===== config.mk =====
export PLATFORM = ihp-sg13g2
export DESIGN_NAME = vga_sync_gen
export DESIGN_NICKNAME = d
export VERILOG_FILES = /design/src/rtl/vga_timing_pkg.sv /design/src/rtl/clk_en_div.sv /design/src/rtl/vga_sync_gen_checker.sv /design/src/rtl/vga_sync_gen.sv
export SDC_FILE = /design/constraint.sdc
export NUM_CORES = 1
export LEC_CHECK = 0
export BUFFER_PORTS_ARGS = -buffer_cell sg13g2_buf_1
export CORE_AREA = 20 20 83 86
export CTS_CLUSTER_SIZE = 8
export DETAILED_ROUTE_END_ITERATION = 8
export DIE_AREA = 0 0 103 106
export PLACE_DENSITY = 0.79
export SETUP_SLACK_MARGIN = 0.15
export SYNTH_ARGS = -nofsm -noshare
export SYNTH_HDL_FRONTEND = slang
export SYNTH_SLANG_ARGS = --single-unit

===== constraint.sdc =====
create_clock -name clk -period 1.5 [get_ports clk]
set_input_delay 0 -clock clk [delete_from_list [all_inputs] [get_ports clk]]
set_output_delay 0 -clock clk [all_outputs]
set_load 0.05 [all_outputs]

===== src/rtl/vga_timing_pkg.sv =====
// Shared 640x480 @ 60 Hz timing constants and coordinate types.
// The renderer takes its HBP/VBP from here so both blocks agree on the visible window.
package vga_timing_pkg;

  localparam int unsigned COORD_W = 10;

  typedef logic [COORD_W-1:0] coord_t;
  // One spare bit so limits of exactly 1024 still compare correctly
  typedef logic [COORD_W:0]   span_t;

  localparam int unsigned HPIXELS = 800;
  localparam int unsigned VLINES  = 521;
  localparam int unsigned HSW     = 96;
  localparam int unsigned VSW     = 2;
  localparam int unsigned HBP     = 144;
  localparam int unsigned HFP     = 784;
  localparam int unsigned VBP     = 31;
  localparam int unsigned VFP     = 511;

  function automatic span_t widen(input coord_t c);
    return {1'b0, c};
  endfunction

  function automatic logic in_span(input span_t v, input span_t lo, input span_t hi);
    return (v >= lo) && (v < hi);
  endfunction

endpackage


===== src/rtl/clk_en_div.sv =====
// Board-clock divider producing a one-clk enable at the end of every CLK_DIV-clk period.
// The enable is gated by clr_n so it is low during reset even when CLK_DIV=1.
module clk_en_div #(
  parameter int unsigned CLK_DIV = 4
) (
  input  logic clk,
  input  logic clr_n,
  output logic pix_en
);

  localparam int unsigned      DIV_W    = (CLK_DIV > 1) ? $clog2(CLK_DIV) : 1;
  localparam logic [DIV_W-1:0] DIV_LAST = DIV_W'(CLK_DIV - 1);
  localparam logic [DIV_W-1:0] DIV_ZERO = DIV_W'(1'b0);
  localparam logic [DIV_W-1:0] DIV_ONE  = DIV_W'(1'b1);

  logic [DIV_W-1:0] div_r;
  logic             wrap_s;

  // Last phase of the divider marks the pixel boundary
  always_comb begin
    wrap_s = (div_r == DIV_LAST);
  end

  // Divider phase counter, wrapping by equality
  always_ff @(posedge clk or negedge clr_n) begin
    if (!clr_n) begin
      div_r <= DIV_ZERO;
    end else if (wrap_s) begin
      div_r <= DIV_ZERO;
    end else begin
      div_r <= div_r + DIV_ONE;
    end
  end

  assign pix_en = wrap_s & clr_n;

endmodule


===== src/rtl/vga_sync_gen_checker.sv =====
// Invariants of the timing generator outputs; observes the top-level ports only.
module vga_sync_gen_checker #(
  parameter int unsigned HPIXELS = vga_timing_pkg::HPIXELS,
  parameter int unsigned VLINES  = vga_timing_pkg::VLINES,
  parameter int unsigned HSW     = vga_timing_pkg::HSW,
  parameter int unsigned VSW     = vga_timing_pkg::VSW
) (
  input logic       clk,
  input logic       clr_n,
  input logic [9:0] hc,
  input logic [9:0] vc,
  input logic       hsync,
  input logic       vsync,
  input logic       vidon,
  input logic       pix_en,
  input logic       frame_tick
);

  import vga_timing_pkg::*;

  localparam span_t  H_TOTAL_S = span_t'(HPIXELS);
  localparam span_t  V_TOTAL_S = span_t'(VLINES);
  localparam span_t  HSW_S     = span_t'(HSW);
  localparam span_t  VSW_S     = span_t'(VSW);
  localparam coord_t H_LAST    = coord_t'(HPIXELS - 1);
  localparam coord_t V_LAST    = coord_t'(VLINES - 1);

  hc_in_range: assert property (@(posedge clk) disable iff (!clr_n)
    widen(hc) < H_TOTAL_S);

  vc_in_range: assert property (@(posedge clk) disable iff (!clr_n)
    widen(vc) < V_TOTAL_S);

  tick_at_frame_end: assert property (@(posedge clk) disable iff (!clr_n)
    frame_tick |-> (pix_en && (hc == H_LAST) && (vc == V_LAST)));

  hsync_decode: assert property (@(posedge clk) disable iff (!clr_n)
    hsync == (widen(hc) >= HSW_S));

  vsync_decode: assert property (@(posedge clk) disable iff (!clr_n)
    vsync == (widen(vc) >= VSW_S));

  // The visible window sits after both sync pulses
  visible_outside_sync: assert property (@(posedge clk) disable iff (!clr_n)
    vidon |-> (hsync && vsync));

endmodule


===== src/rtl/vga_sync_gen.sv =====
// 640x480 @ 60 Hz timing generator: pixel-rate enable, free-running hc/vc counters and
// sync/visible decode taken combinationally from the counters so the renderer sees one state.
module vga_sync_gen #(
  parameter int unsigned CLK_DIV = 4,
  parameter int unsigned HPIXELS = vga_timing_pkg::HPIXELS,
  parameter int unsigned VLINES  = vga_timing_pkg::VLINES,
  parameter int unsigned HSW     = vga_timing_pkg::HSW,
  parameter int unsigned VSW     = vga_timing_pkg::VSW,
  parameter int unsigned HBP     = vga_timing_pkg::HBP,
  parameter int unsigned HFP     = vga_timing_pkg::HFP,
  parameter int unsigned VBP     = vga_timing_pkg::VBP,
  parameter int unsigned VFP     = vga_timing_pkg::VFP
) (
  input  logic       clk,
  input  logic       clr_n,
  output logic [9:0] hc,
  output logic [9:0] vc,
  output logic       hsync,
  output logic       vsync,
  output logic       vidon,
  output logic       pix_en,
  output logic       frame_tick
);

  import vga_timing_pkg::*;

  localparam coord_t H_LAST = coord_t'(HPIXELS - 1);
  localparam coord_t V_LAST = coord_t'(VLINES - 1);
  localparam coord_t C_ZERO = 10'd0;
  localparam coord_t C_ONE  = 10'd1;
  localparam span_t  HSW_S  = span_t'(HSW);
  localparam span_t  VSW_S  = span_t'(VSW);
  localparam span_t  HBP_S  = span_t'(HBP);
  localparam span_t  HFP_S  = span_t'(HFP);
  localparam span_t  VBP_S  = span_t'(VBP);
  localparam span_t  VFP_S  = span_t'(VFP);

  coord_t hc_r;
  coord_t vc_r;
  logic   pix_en_s;
  logic   line_end_s;
  logic   frame_end_s;
  span_t  hc_w_s;
  span_t  vc_w_s;
  logic   hsync_s;
  logic   vsync_s;
  logic   vidon_s;

  clk_en_div #(
    .CLK_DIV (CLK_DIV)
  ) u_clk_en_div (
    .clk    (clk),
    .clr_n  (clr_n),
    .pix_en (pix_en_s)
  );

  // End-of-line / end-of-frame by equality, so the counters can never overrun
  always_comb begin
    line_end_s  = (hc_r == H_LAST);
    frame_end_s = (vc_r == V_LAST);
  end

  // Horizontal pixel counter, advancing once per pixel period
  always_ff @(posedge clk or negedge clr_n) begin
    if (!clr_n) begin
      hc_r <= C_ZERO;
    end else if (pix_en_s) begin
      if (line_end_s) begin
        hc_r <= C_ZERO;
      end else begin
        hc_r <= hc_r + C_ONE;
      end
    end else begin
      hc_r <= hc_r;
    end
  end

  // Vertical line counter, stepping only on the edge that wraps hc
  always_ff @(posedge clk or negedge clr_n) begin
    if (!clr_n) begin
      vc_r <= C_ZERO;
    end else if (pix_en_s && line_end_s) begin
      if (frame_end_s) begin
        vc_r <= C_ZERO;
      end else begin
        vc_r <= vc_r + C_ONE;
      end
    end else begin
      vc_r <= vc_r;
    end
  end

  // Sync and visible-window decode from the registered counters
  always_comb begin
    hc_w_s  = widen(hc_r);
    vc_w_s  = widen(vc_r);
    hsync_s = (hc_w_s >= HSW_S);
    vsync_s = (vc_w_s >= VSW_S);
    vidon_s = in_span(hc_w_s, HBP_S, HFP_S) && in_span(vc_w_s, VBP_S, VFP_S);
  end

  assign hc         = hc_r;
  assign vc         = vc_r;
  assign hsync      = hsync_s;
  assign vsync      = vsync_s;
  assign vidon      = vidon_s;
  assign pix_en     = pix_en_s;
  assign frame_tick = pix_en_s & line_end_s & frame_end_s;

  vga_sync_gen_checker #(
    .HPIXELS (HPIXELS),
    .VLINES  (VLINES),
    .HSW     (HSW),
    .VSW     (VSW)
  ) u_checker (
    .clk        (clk),
    .clr_n      (clr_n),
    .hc         (hc_r),
    .vc         (vc_r),
    .hsync      (hsync_s),
    .vsync      (vsync_s),
    .vidon      (vidon_s),
    .pix_en     (pix_en_s),
    .frame_tick (frame_tick)
  );

endmodule


# Word level (Yosys, flattened, before mapping)
# Index checks and enable logic that the tools add are counted.
dict set report op_classes {
  n_addsub 3
  bitwise 3
  n_eq_ne 3
  n_reduce_logical 4
  mux 3
  magnitude_cmp 6
}
# operator count
set ops {}
lappend ops {{$add A10 B1 Y10 const B} 2}
lappend ops {{$eq A10 B10 Y1 const B} 2}
lappend ops {{$mux W10} 2}
lappend ops {{$ge A10 B2 Y1 const B} 1}
lappend ops {{$ge A10 B5 Y1 const B} 1}
lappend ops {{$ge A10 B7 Y1 const B} 1}
lappend ops {{$ge A10 B8 Y1 const B} 1}
lappend ops {{$lt A10 B10 Y1 const B} 1}
lappend ops {{$lt A10 B9 Y1 const B} 1}
lappend ops {{$logic_and A1 B1 Y1} 4}
lappend ops {{$and A1 B1 Y1} 3}
lappend ops {{$add A2 B1 Y2 const B} 1}
lappend ops {{$eq A2 B2 Y1 const B} 1}
lappend ops {{$mux W2} 1}
dict set report word_totals {
  reg_bits 22
  word_cells 25
  out_inout_bits 25
  inputBits 2
}

# Depth between registers and ports, before layout
# Gate-level depths: netlist (run 1).
dict set report logic_depth {
  word_depth 4
  depth_mapped 5
  ltp_nobuf 4
}

# By module
# A second synthesis (run 1) with hierarchy kept.
dict set report unflattened {
  hier_cells 109
  area_unflattened_um2 1994.0
}
# mod cells_each seq_area_each_um2 area_each_um2 n_inst
set by_module_without_submodules {}
lappend by_module_without_submodules {vga_sync_gen 104 979.8 1863.4 1}
lappend by_module_without_submodules {clk_en_div 5 98.0 130.6 1}

# Worst setup path before layout (run 1)
# OpenSTA, ideal clock, no wires.
dict set report synth_path {
  kind {register to output}
  start {register vc_r[0], in the netlist vc[0]}
  end {output port vidon}
  arrival_time_ps 1478
  path_buffers 0
  setup_slack_ps 22
  stages_incl_launch_ff 5
  required_time_ps 1500
  path_cell_list {dfrbpq_1 and3_1 and3_1 nor2_1 nor4_1}
}
dict set report synth_via {
  elab_chain_cells 3
  word_cells_on_any_way 4
  cone_classes {2 x order compare; 2 x reduce/logical}
}
# item line
set synth_rtl {}
lappend synth_rtl {{from (decl)} vga_sync_gen.sv:39} ;# coord_t vc_r;
lappend synth_rtl {{from (signal assigned)} vga_sync_gen.sv:86} ;# vc_r <= vc_r + C_ONE;
lappend synth_rtl {{from (signal assigned)} vga_sync_gen.sv:89} ;# vc_r <= vc_r;
lappend synth_rtl {{$ge A10 B5 Y1 or $lt A10 B9 Y1 (tied branches)} vga_timing_pkg.sv:25} ;# return (v >= lo) && (v < hi);
lappend synth_rtl {{$logic_and A1 B1 Y1 (*)} vga_timing_pkg.sv:25}
lappend synth_rtl {{$logic_and A1 B1 Y1 (*)} vga_sync_gen.sv:99} ;# vidon_s = in_span(hc_w_s, HBP_S, HFP_S) && in_span(vc_w_s, VBP_S, VFP_S);
lappend synth_rtl {{to (decl)} vga_sync_gen.sv:20} ;# output logic vidon,
# Every way passes the cells marked *; elsewhere a longest branch is shown, timed or not.

# Final worst setup path (run 1)
dict set report layout_path {
  start {register vc_r[5], in the netlist vc[5]}
  end {output port frame_tick}
}
dict set report layout_via {
  elab_chain_cells 2
}
# item line
set layout_rtl {}
lappend layout_rtl {{$eq A10 B10 Y1} vga_sync_gen.sv:60} ;# frame_end_s = (vc_r == V_LAST);
lappend layout_rtl {{$and A1 B1 Y1} vga_sync_gen.sv:108} ;# assign frame_tick = pix_en_s & line_end_s & frame_end_s;
lappend layout_rtl {{to (decl)} vga_sync_gen.sv:22} ;# output logic frame_tick
# Every way passes these cells.

==> results.py, run 1 <==
metrics = {
    "synth": {
        "syn_nets": 117,
        "ys_warn_count": 1,
        "synth_cell_types": 24,
        "yosysTopAreaCellShare_pct": 52.0,
        "yosysSeqAreaShare_pct": 52.0,
        "synthTopCellsByArea": "dfrbpq_1 (52%), xnor2_1 (9.8%), nand4_1 (4.7%)",
        "synth.most_common_cell": "dfrbpq_1",
        "synth_commonest_cells": "dfrbpq_1 (22), xnor2_1 (14), nand2_1 (10)",
        "synth_ff_type": "dfrbpq_1",
        "avgSynthCellArea_um2": 18.0,
        "ys_ff_latch": 22,
        "synth.largest_area_cell": "dfrbpq_1",
        "syn_area_um2": 2070,
        "syn_inst": 115,
    },
    "global_routing": {
        "grt_pass1_wl_mm": 6.06,
        "grtUsageTotal_pct": 5.08,
        "first_global_vias": 963,
        "grt_overflow_total": 0,
        "grt_max_degree": 9,
        "antenna_found_initial": 0,
    },
    "power": {
        "p_leak_nw": 94.8,
        "clockPowerShare_pct": 14.9,
        "p_per_area_nw_per_um2": 534,
        "p_sw_mw": 0.298,
        "total_power_mw": 1.27,
        "p_int_mw": 0.969,
        "sw_frac_of_total_pct": 23.5,
        "power_frac_comb_pct": 13.5,
        "ir_worst_vdd_uv": 3910,
        "seqPwrFrac_pct": 71.7,
    },
    "route": {
        "vias": 943,
        "metal4_wirelength_um": 43,
        "dr.pass1.iters": 4,
        "wl_metal3_mm": 1.58,
        "antenna_left": 0,
        "drc_errors": 0,
        "dr.max_layer_used": "Metal4",
        "routed_wl_mm": 3.59,
        "wl_per_cell_um": 23.2,
        "vias_per_cell": 6.08,
        "drt-initial-drc-count": 41,
        "drt-metal2-wl_mm": 1.97,
    },
    "final_layout": {
        "layout.nets": 157,
        "layout-drive-gt1-share_pct": 7.10,
        "utilization_pct": 62.9,
        "area_growth_pct": 14.5,
        "diodes": 0,
    },
    "die": {
        "io_pins": 27,
        "dieArea_um2": 10900,
        "std_cell_rows": 16,
        "taps": 0,
        "die_w_um": 103,
        "start_util_pct": 55.0,
        "die_h_um": 106,
        "core_area_um2": 3770,
    },
    "worst_setup_path": {
        "endpoint_kind": "output port",
        "worstPathRequired_ps": 1500,
        "crit_type": "register to output port",
        "r2r-end": "vc[8]$_DFFE_PN0P_",
        "arrival_ps": 1290,
        "crit_fanout": 6,
        "r2r-start": "u_clk_en_div.div_r[0]$_DFF_PN0_",
        "critPathSlowestCell": "or4_1",
        "reg2reg_depth": 4,
        "cp-start-kind": "register",
        "r2r_slack_ps": 290,
        "crit_chain": "or4_1 > nor4_2 > and2_1 > buf_1",
        "slowest_delay_ps": 280,
    },
    "clocking": {
        "clock_sinks": 22,
        "cts_root_buf": "buf_2",
        "clock_latency_ps": 200,
        "cts.path.max_buffers": 2,
        "postCtsHoldBufs": 0,
        "numCtsBuffers": 5,
        "cts_tree": "built",
        "htreeDepth": 2,
        "clk_pin_slew_ps": 70,
    },
    "timing": {
        "finClkSkew_ps": 9.41,
        "rsz0062_at_grt": "true",
        "maxSlewHeadroom_pct": 87.7,
        "fmax_mhz": 778,
        "finalSetupViolations": 0,
        "tightest_slew_ps": 308,
        "period_needed_ps": 1290,
        "period_share_pct": 85.7,
        "slew_violations": 0,
        "drv_fanout": 0,
        "hold_ws_ps": 94.3,
        "fin_tns_setup_ps": 0,
        "final_hold_viol_count": 0,
    },
    "place": {
        "portBuffers": 26,
        "gp_congestion": 0.496,
        "dp_hpwl_mm": 2.82,
    },
    "min_path": {
        "holdCritPathClass": "input port to asynchronous set/reset pin",
    },
    "outcome": {
        "run_status": "completed",
    },
    "job": {
        "cap_violations": 0,
    },
}
[layer usage]
layer | vias up | track usage, %
Metal5 | - | 0
Metal2 | 430 | 13.8
Metal1 | 501 | -
Metal4 | 0 | 0
Metal3 | 12 | 7.44
[registers in the layout (all words and copies together), names as in the netlist]
name                cells
hc                     10
u_clk_en_div.div_r      2
vc                     10
[cells by family (layout without fill, tap and decap cells)]
logic type / after synthesis / count (layout) / synth area share [%]
XOR/XNOR: 16 / 16 / 11.2
flip-flops: 22 / 22 / 52.0
AND/OR/NAND/NOR: 55 / 55 / 26.9
buffers and inverters: 8 / 48 / 2.54
multiplexers: 2 / 2 / 1.75
AO/OA/AOI/OAI: 12 / 12 / 5.60
[worst max-delay path, delay by kind of cell (launching register included)]
kind          cells  cell delay (ps)
simple gates      3              650
buf+inv           1              200
flops             1              240
[stage by stage]
step | worst slack, ps | cells | cell area (µm²)
final | 214 | 155 | 2380
after global routing | 127 | 155 | 2380
after CTS | 185 | 153 | 2360
after detailed placement | 313 | 146 | 2300
after global placement | 383 | 146 | 2300
after floorplan | 236 | 115 | 2080
[what timing repair did]
| action | CTS | global route |
|---|---|---|
| resized for setup | 0 | 1 |
| endpoints found under the setup margin | 0 | 2 |
| setup buffers | 0 | 2 |
[how the worst max path moves through the flow]
stage / start / to / slack (ps) / cells after the start
after floorplan: hc[8]$_DFFE_PN0P_ / vc[8]$_DFFE_PN0P_ / 240 / 4
after global placement: hc[6]$_DFFE_PN0P_ / vc[8]$_DFFE_PN0P_ / 380 / 4
after detailed placement: u_clk_en_div.div_r[0]$_DFF_PN0_ / vc[8]$_DFFE_PN0P_ / 310 / 4
after CTS: hc[1]$_DFFE_PN0P_ / frame_tick / 180 / 4
after global routing: vc[5]$_DFFE_PN0P_ / frame_tick / 130 / 4
final: vc[5]$_DFFE_PN0P_ / frame_tick / 210 / 4
[power by group through the flow]
| stage | clock, mW | combinational [mW] | sequential, mW |
|---|---|---|---|
| floorplan | 0 | 0.0323 | 1.00 |
| global placement | 0 | 0.171 | 0.919 |
| detailed placement | 0 | 0.172 | 0.924 |
| CTS | 0.192 | 0.173 | 0.909 |
| global route | 0.212 | 0.182 | 0.913 |
| finish | 0.189 | 0.171 | 0.908 |
[cell type report]
class,count,area [µm²]
timing repair buffer,34,249
inverter,7,38.1
sequential,22,1080
clock buffer,5,45.4
multi-input combinational,85,954
fill,207,1400
clock inverter,2,10.9
[cell usage in the layout, fill, tap and decap left out, types with 6 or more instances in the layout]
| master | instances |
|---|---|
| and2_1 | 9 |
| buf_1 | 33 |
| buf_2 | 6 |
| dfrbpq_1 | 22 |
| inv_1 | 9 |
| nand2_1 | 10 |
| nand3_1 | 6 |
| nand4_1 | 9 |
| nor2_1 | 6 |
| o21ai_1 | 9 |
| xnor2_1 | 14 |
No activity file was read; power rests on OpenSTA's default activity.
==> inputs of run 2 (changes only) <==
- BUFFER_PORTS_ARGS: -buffer_cell sg13g2_buf_1 -> -buffer_cell sg13g2_buf_2
==> results.py, run 2 (synthesized netlist as in run 1, its figures left out) <==
metrics = {
    "outcome": {
        "run_status": "completed",
    },
    "place": {
        "portBuffers": 26,
        "gp_congestion": 0.506,
        "place_inst": 146,
        "dp_hpwl_mm": 2.92,
        "pre_cts_slack_ps": 302,
    },
    "clocking": {
        "clk_pin_slew_ps": 60,
        "cts_tree": "built",
        "htreeDepth": 2,
        "clock_latency_ps": 200,
        "cts.path.max_buffers": 2,
        "numCtsBuffers": 5,
        "cts_resized": 0,
        "clock_sinks": 22,
        "postCtsHoldBufs": 0,
        "cts_root_buf": "buf_2",
    },
    "timing": {
        "fmax_mhz": 797,
        "slew_violations": 0,
        "finalWorstSetupSlack_ps": 246,
        "hold_ws_ps": 20.7,
        "drv_fanout": 0,
        "rsz0062_at_grt": "false",
        "period_share_pct": 83.6,
        "fin_tns_setup_ps": 0,
        "tightest_slew_ps": 307,
        "period_needed_ps": 1250,
        "finClkSkew_ps": 2.24,
        "maxSlewHeadroom_pct": 87.7,
        "final_hold_viol_count": 0,
        "finalSetupViolations": 0,
    },
    "die": {
        "dieArea_um2": 10900,
        "die_w_um": 103,
        "taps": 0,
        "start_util_pct": 55.0,
        "std_cell_rows": 16,
        "die_h_um": 106,
        "io_pins": 27,
        "core_area_um2": 3770,
    },
    "route": {
        "wl_per_cell_um": 24.1,
        "vias": 955,
        "antenna_left": 0,
        "routed_wl_mm": 3.79,
        "dr.pass1.iters": 4,
        "drt-initial-drc-count": 67,
        "drc_errors": 0,
        "vias_per_cell": 6.08,
    },
    "worst_setup_path": {
        "arrival_ps": 1250,
        "crit_family": "simple AND/OR/NAND/NOR gates",
        "worst-path-buf-inv": 1,
        "crit_fanout": 7,
        "crit_type": "register to output port",
        "critPathSlowestCell": "dfrbpq_1",
        "worstPathRequired_ps": 1500,
        "path_depth": 5,
        "cp-start-kind": "register",
        "crit_top_cell": "and3_1",
        "reg2reg_depth": 4,
        "endpoint_kind": "output port",
        "slowest_delay_ps": 280,
        "crit_chain": "and3_1 > and3_1 > nor2_1 > nor4_2 > buf_2",
    },
    "global_routing": {
        "grtUsageTotal_pct": 5.20,
        "antenna_found_initial": 0,
        "first_global_vias": 980,
        "grt_max_degree": 9,
        "grt_overflow_total": 0,
        "grt_pass1_wl_mm": 6.07,
    },
    "final_layout": {
        "mostFrequentLayoutCell": "buf_2",
        "layout.nets": 159,
        "layout-drive-gt1-share_pct": 23.6,
        "final_cell_mix": "buf_2 (32), dfrbpq_1 (22), xnor2_1 (14)",
        "diodes": 0,
        "area_growth_pct": 17.5,
        "final_cell_count_no_fill": 157,
    },
    "power": {
        "p_per_area_nw_per_um2": 527,
        "total_power_mw": 1.28,
        "ir_worst_vdd_uv": 4860,
        "p_leak_nw": 94.0,
    },
    "min_path": {
        "holdCritPathClass": "input port to asynchronous set/reset pin",
    },
    "job": {
        "cap_violations": 0,
    },
}
-- run 2: cell type report --
cell class	count	area [µm²]
multi-input combinational	85	954
inverter	7	38.1
clock inverter	2	10.9
clock buffer	5	45.4
fill	197	1340
sequential	22	1080
timing repair buffer	36	310
-- run 2: path summary, 6_finish.rpt --
kind	startpoint	to	slack [ps]
setup / recovery	vc[0]$_DFFE_PN0P_	vidon	250
hold / removal	clr_n	hc[0]$_DFFE_PN0P_	20
setup reg to reg	u_clk_en_div.div_r[0]$_DFF_PN0_	vc[8]$_DFFE_PN0P_	280
hold reg to reg	vc[6]$_DFFE_PN0P_	vc[6]$_DFFE_PN0P_	330
max in group asynchronous	clr_n	vc[6]$_DFFE_PN0P_	1200
min in group clk	clr_n	hc[0]$_DFFE_PN0P_	70
-- run 2: layer usage --
| metal | wire, µm | share of wire [%] | track usage, % | up-vias |
|---|---|---|---|---|
| Metal1 | - | - | - | 507 |
| Metal2 | 2070 | 55 | 13.5 | 430 |
| Metal3 | 1650 | 44 | 8.10 | 18 |
| Metal4 | 65 | 1.7 | 0 | 0 |
| Metal5 | 0 | 0 | 0 | - |
-- run 2: repair_timing --
item,in CTS,in global routing
hold endpoints to repair,0,0
endpoints found under the setup margin,0,1
setup buffers,0,4
-- run 2: through the flow --
step	util (%)	instance area [µm²]
finish	64.6	2440
detailed placement	62.3	2350
floorplan	-	2080
global route	64.6	2440
global placement	62.3	2350
CTS	63.7	2410
-- run 2: report_power, final --
part | total [mW] | internal, mW | switching (mW)
clock network | 0.193 | 0.0705 | 0.122
registers | 0.907 | 0.857 | 0.0493
logic | 0.184 | 0.0536 | 0.130
